[src/rtl/fighter_anim_ctrl.sv]
// fighter_anim_ctrl: animation/attack sequencer for one fighter sprite.
// Drives the sprite select, hitbox-valid and busy/done handshake from
// crouch/punch requests, counting attack, recovery and hit-stun time in
// video frames (frame_tick).
// Optional feature: define FIGHTER_HITSTUN_EN to let `hit` force the STUN
// state; without it `hit` is ignored and STUN is unreachable.
module fighter_anim_ctrl #(
  parameter int unsigned ATK_FRAMES   = 12,
  parameter int unsigned ACTIVE_START = 3,
  parameter int unsigned ACTIVE_END   = 6,
  parameter int unsigned REC_FRAMES   = 8,
  parameter int unsigned STUN_FRAMES  = 16
) (
  input  logic       vga_clk,
  input  logic       Reset,
  input  logic       frame_tick,
  input  logic       crouch_req,
  input  logic       punch_req,
  input  logic       hit,
  output logic [2:0] sprite_sel,
  output logic       attack_active,
  output logic       busy,
  output logic       done
);

  typedef enum logic [2:0] {
    IDLE    = 3'd0,
    CROUCH  = 3'd1,
    PUNCH   = 3'd2,
    CPUNCH  = 3'd3,
    RECOVER = 3'd4,
    STUN    = 3'd5
  } state_t;

  localparam logic [5:0] ATK_LAST  = 6'(ATK_FRAMES - 1);
  localparam logic [5:0] REC_LAST  = 6'(REC_FRAMES - 1);
  localparam logic [5:0] STUN_LAST = 6'(STUN_FRAMES - 1);
  localparam logic [5:0] ACT_LO    = 6'(ACTIVE_START);
  localparam logic [5:0] ACT_HI    = 6'(ACTIVE_END);

  state_t     state, state_n;
  logic [5:0] cnt, cnt_n, cnt_inc;
  logic       low, low_n;
  logic       punch_prev;
  logic       punch_edge;
  logic       stun_req;

  logic [2:0] sprite_d;
  logic       attack_d;
  logic       busy_d;
  logic       done_d;

`ifdef FIGHTER_HITSTUN_EN
  assign stun_req = hit;
`else
  logic unused_hit;
  assign unused_hit = hit;
  assign stun_req   = 1'b0;
`endif

  assign punch_edge = punch_req & ~punch_prev;
  assign cnt_inc    = (cnt == '1) ? cnt : cnt + 6'd1;

  // State, frame counter, stance flag and punch history registers
  always_ff @(posedge vga_clk) begin
    if (Reset) begin
      state      <= IDLE;
      cnt        <= '0;
      low        <= 1'b0;
      punch_prev <= 1'b1;
    end else begin
      state      <= state_n;
      cnt        <= cnt_n;
      low        <= low_n;
      punch_prev <= punch_req;
    end
  end

  // Next-state, next-count and stance decisions
  always_comb begin
    state_n = state;
    cnt_n   = cnt;
    low_n   = low;
    if (stun_req) begin
      state_n = STUN;
      cnt_n   = '0;
    end else begin
      unique case (state)
        IDLE: begin
          if (punch_edge) begin
            state_n = crouch_req ? CPUNCH : PUNCH;
            low_n   = crouch_req;
            cnt_n   = '0;
          end else if (crouch_req) begin
            state_n = CROUCH;
            cnt_n   = '0;
          end
        end
        CROUCH: begin
          if (punch_edge) begin
            state_n = CPUNCH;
            low_n   = 1'b1;
            cnt_n   = '0;
          end else if (!crouch_req) begin
            state_n = IDLE;
            cnt_n   = '0;
          end
        end
        PUNCH, CPUNCH: begin
          if (frame_tick) begin
            if (cnt == ATK_LAST) begin
              state_n = RECOVER;
              cnt_n   = '0;
            end else begin
              cnt_n = cnt_inc;
            end
          end
        end
        RECOVER: begin
          if (frame_tick) begin
            if (cnt == REC_LAST) begin
              state_n = crouch_req ? CROUCH : IDLE;
              cnt_n   = '0;
            end else begin
              cnt_n = cnt_inc;
            end
          end
        end
        STUN: begin
          if (frame_tick) begin
            if (cnt == STUN_LAST) begin
              state_n = IDLE;
              cnt_n   = '0;
            end else begin
              cnt_n = cnt_inc;
            end
          end
        end
        default: begin
          state_n = IDLE;
          cnt_n   = '0;
          low_n   = 1'b0;
        end
      endcase
    end
  end

  // Output values decoded from the upcoming state so they can be registered
  // without adding a cycle of lag relative to the state register
  always_comb begin
    sprite_d = 3'd0;
    unique case (state_n)
      IDLE:    sprite_d = 3'd0;
      CROUCH:  sprite_d = 3'd1;
      PUNCH:   sprite_d = 3'd2;
      CPUNCH:  sprite_d = 3'd3;
      RECOVER: sprite_d = low_n ? 3'd1 : 3'd0;
      STUN:    sprite_d = 3'd4;
      default: sprite_d = 3'd0;
    endcase
    attack_d = ((state_n == PUNCH) || (state_n == CPUNCH)) &&
               (cnt_n >= ACT_LO) && (cnt_n <= ACT_HI);
    busy_d   = (state_n == PUNCH) || (state_n == CPUNCH) ||
               (state_n == RECOVER) || (state_n == STUN);
    done_d   = ((state == RECOVER) || (state == STUN)) && (state_n != state);
  end

  // Output registers
  always_ff @(posedge vga_clk) begin
    if (Reset) begin
      sprite_sel    <= '0;
      attack_active <= 1'b0;
      busy          <= 1'b0;
      done          <= 1'b0;
    end else begin
      sprite_sel    <= sprite_d;
      attack_active <= attack_d;
      busy          <= busy_d;
      done          <= done_d;
    end
  end

endmodule

[config.mk]
export PLATFORM = asap7
export DESIGN_NAME = fighter_anim_ctrl
export DESIGN_NICKNAME = d
export VERILOG_FILES = /design/src/rtl/fighter_anim_ctrl.sv
export SDC_FILE = /design/constraint.sdc
export NUM_CORES = 1
export LEC_CHECK = 0
export ABC_AREA = 1
export BUFFER_PORTS_ARGS = -buffer_cell BUFx2_ASAP7_75t_R
export CAP_MARGIN = 10
export CELL_PAD_IN_SITES_DETAIL_PLACEMENT = 1
export CELL_PAD_IN_SITES_GLOBAL_PLACEMENT = 1
export CORE_MARGIN = 0.5
export CORE_UTILIZATION = 50
export CORNER = BC
export CTS_CLUSTER_DIAMETER = 25
export DETAILED_ROUTE_END_ITERATION = 8
export PLACE_DENSITY_LB_ADDON = 0.1
export REMOVE_ABC_BUFFERS = 1
export SLEW_MARGIN = 20
export SYNTH_ARGS = -nofsm -noshare
export SYNTH_HDL_FRONTEND = slang
export SYNTH_SLANG_ARGS = --single-unit
[constraint.sdc]
# times in ps, capacitances in fF
create_clock -name vga_clk -period 315 [get_ports vga_clk]
set_input_delay 94.5 -clock vga_clk [delete_from_list [all_inputs] [get_ports vga_clk]]
set_output_delay 94.5 -clock vga_clk [all_outputs]
set_load 2 [all_outputs]
==> qor.csv <==
stage,metric,value,unit
layout,nNetsFinal,168,
layout,n_antenna_cell,0,
timing,rsz0062_at_grt,false,
place,dp_slack,64.8,ps
hold_path,hp-start,low,
grt,grt_overflow,0,
timing,hold_ws,47.8,ps
floorplanning,rows,22,
cts,cts_resized,0,
detailed_routing,wl_m4,11,µm
layout,final_layout_size_suffix_gt1_frac,0.280,
floorplanning,die_h,7.10,µm
cts,cts.sinks,17,
grt,grt_pass1_vias,1150,
worst_setup_path,required,343,ps
grt,grt_usage,0.0819,
grt,grt_pass1_wl,509,µm
layout,syn_to_final_growth,7.53,%
grt,grt_max_degree,11,
worst_setup_path,critPathCapture,attack_active,
pwr,ir_drop,1.70,mV
cts,cts_setup_buffers,0,
cts,h-tree-depth,1,
floorplanning,die_w,7.10,µm
timing,fin_setup_tns,0,ps
place,place.port_buffers,10,
detailed_routing,dr.pass1.iters,2,
floorplanning,die-area,50.4,µm²
hold_path,min_path_type,reg -> reg,
cts,insertion_delay,33,ps
synth,synth_cell_types,28,
cts,cts-root-buf,BUFx2,
synth,netlist_area,18.6,µm²
worst_setup_path,critPathLaunch,cnt[0],
pwr,power.total,167,µW
synth,synth_area_per_cell,0.120,µm²
pwr,p_comb_frac,0.216,
synth,synth_seq_cells,17,
worst_setup_path,reg2reg_to,attack_active,
pwr,pwr-share-seq,0.526,
worst_setup_path,path_max_fanout,4,
timing,setup_viol,0,
timing,skew,2.75,ps
detailed_routing,top_layer,M5,
floorplanning,core,35.9,µm²
pwr,netSwitchingPower,51.9,µW
worst_setup_path,path_class,reg -> reg,
detailed_routing,wl_per_cell,1.47,µm
timing,drv_slew,0,
floorplanning,start_util,0.517,
detailed_routing,dr_wl_m3,154,µm
cts,hold_buffers,0,
cts,cts_buffers,3,
detailed_routing,vias_per_cell,5.69,
place,place_congestion,0.478,
detailed_routing,routed_wl,301,µm
worst_setup_path,r2r_cells,10,
worst_setup_path,r2r-start,cnt[0],
timing,hold_violations,0,
worst_setup_path,arrival,238,ps
timing,maxSlewHeadroom,0.807,
place,place_area,19.7,µm²
worst_setup_path,crit_top_cell,AOI21x1,
synth,yosysWarnings,1,
worst_setup_path,critPathMaxStageDelay,55,ps
synth,synth_cells,155,
cts,path_clk_slew,23,ps
timing,finalCriticalPeriod,210,ps
worst_setup_path,cp_slowest_cell,DFFHQNx1,
detailed_routing,m2_length,131,µm
cts,cts.path.max_buffers,2,
detailed_routing,ant_nets,0,
status,status,completed,
detailed_routing,drt_iter0_drc,16,
pwr,pwr-share-clk,0.258,
timing,tightest_slew,61.6,ps
pwr,intPower,115,µW
synth,yosysSeqAreaShare,0.267,
worst_setup_path,r2r_slack,105,ps
flow_run,drv_cap,0,
layout,post-route-cell-area,20.0,µm²
detailed_routing,drcViolationCount,0,
timing,fin_ws,105,ps
detailed_routing,route.vias.total,1166,
worst_setup_path,start_kind,flip-flop,
pwr,power_density,8360,nW/µm²
worst_setup_path,cp_cell_sequence,INVx1 -> NAND2x2 -> NOR2x1 -> AOI21x1 -> NOR2x1 -> AOI21x1 -> AOI21x1 -> OAI21x1 -> NAND2x2 -> NOR2x2,
place,dpl.hpwl,261,µm
cts,cts_tree,built,
worst_setup_path,crit_path_end_kind,flip-flop,
pwr,leakagePower,0.0117,µW
timing,fmax,4760,MHz
timing,fin_crit_sh,0.667,
pwr,p_sw_frac,0.311,
floorplanning,num_io_pins,12,
-- cell type report --
cell class                 count  area (µm²)
tap                           44        1.28
multi-input combinational    105        11.5
clock buffer                   4       0.292
fill                         267        15.9
timing repair buffer          10       0.729
inverter                      25        1.18
sequential                    17        4.96
-- through the flow --
stage,cells,utilization
global route,205,0.556
finish,205,0.556
global placement,201,0.548
floorplan,147,-
detailed placement,201,0.548
CTS,205,0.556
-- power groups by stage --
stage | logic [µW] | registers [µW] | clock network (µW)
after detailed placement | 36.2 | 91.2 | 0
after CTS | 36.4 | 88.0 | 43.7
after global placement | 35.9 | 91.2 | 0
after global routing | 37.9 | 88.2 | 45.8
final | 36.0 | 88.0 | 43.1
after floorplan | 29.2 | 90.9 | 0
-- layer usage --
layer,up-vias,global-route usage
M1,493,-
M5,0,0.0143
M6,0,0
M3,34,0.176
M2,633,0.186
M7,-,0
M4,6,0.0177
-- sequential cells by signal, indices dropped and copies added, names as in the netlist --
signal and cells:
attack_active 1, state 3, low 1, busy 1, sprite_sel 3, cnt 6, punch_prev 1, done 1
-- worst min path at each step --
| stage | endpoint | cells past startpoint |
|---|---|---|
| 2_1_floorplan | low | 2 |
| 3_3_place_gp | low | 2 |
| 3_5_place_dp | low | 2 |
| 4_1_cts | low | 2 |
| 5_1_grt | low | 2 |
| 6_report | low | 2 |
-- synth_stat cells, drive strengths merged --
library cell | instances | area [µm²]
AND3 | 1 | 0.0875
OR2 | 2 | 0.175
INV | 25 | 1.18
BUF | 8 | 0.904
NAND2 | 22 | 2.33
NOR3 | 3 | 0.481
AND4 | 2 | 0.204
XOR2 | 2 | 0.321
OAI22 | 1 | 0.146
AOI21 | 9 | 1.05
DFFHQN | 17 | 4.96
NOR2 | 28 | 2.80
AOI22 | 1 | 0.146
OA21 | 3 | 0.306
AND2 | 6 | 0.583
OR4 | 1 | 0.102
NAND3 | 4 | 0.642
OAI21 | 14 | 1.63
AO21 | 6 | 0.539
-- cell usage in the layout, fill, tap and decap left out --
cell,instances
DFFHQNx1,17
AND4x1,2
AND2x4,1
AND2x2,5
NOR2x1,22
NOR3x1,3
BUFx2,14
INVx1,21
NAND2x2,7
NAND3x1,4
OAI21x1,14
OR2x2,2
AND3x1,1
AO21x1,5
NOR2x2,6
OR4x1,1
AOI22x1,1
XOR2x2,2
AO21x2,1
NAND2x1,15
OAI22x1,1
OA21x2,3
INVx4,1
AOI21x1,9
INVx2,3
-- cells by family after synthesis --
family,share of synthesized area
buf+inv,0.112
simple gates,0.398
flops,0.267
xor+xnor,0.0173
compound gates,0.205
-- worst max-delay path: cells and delay by family (launching register included) --
family          cells  cell delay [ps]
compound gates      4               66
simple gates        5               58
buf+inv             1               23
flops               1               55
No activity file was read; power rests on OpenSTA's default activity.
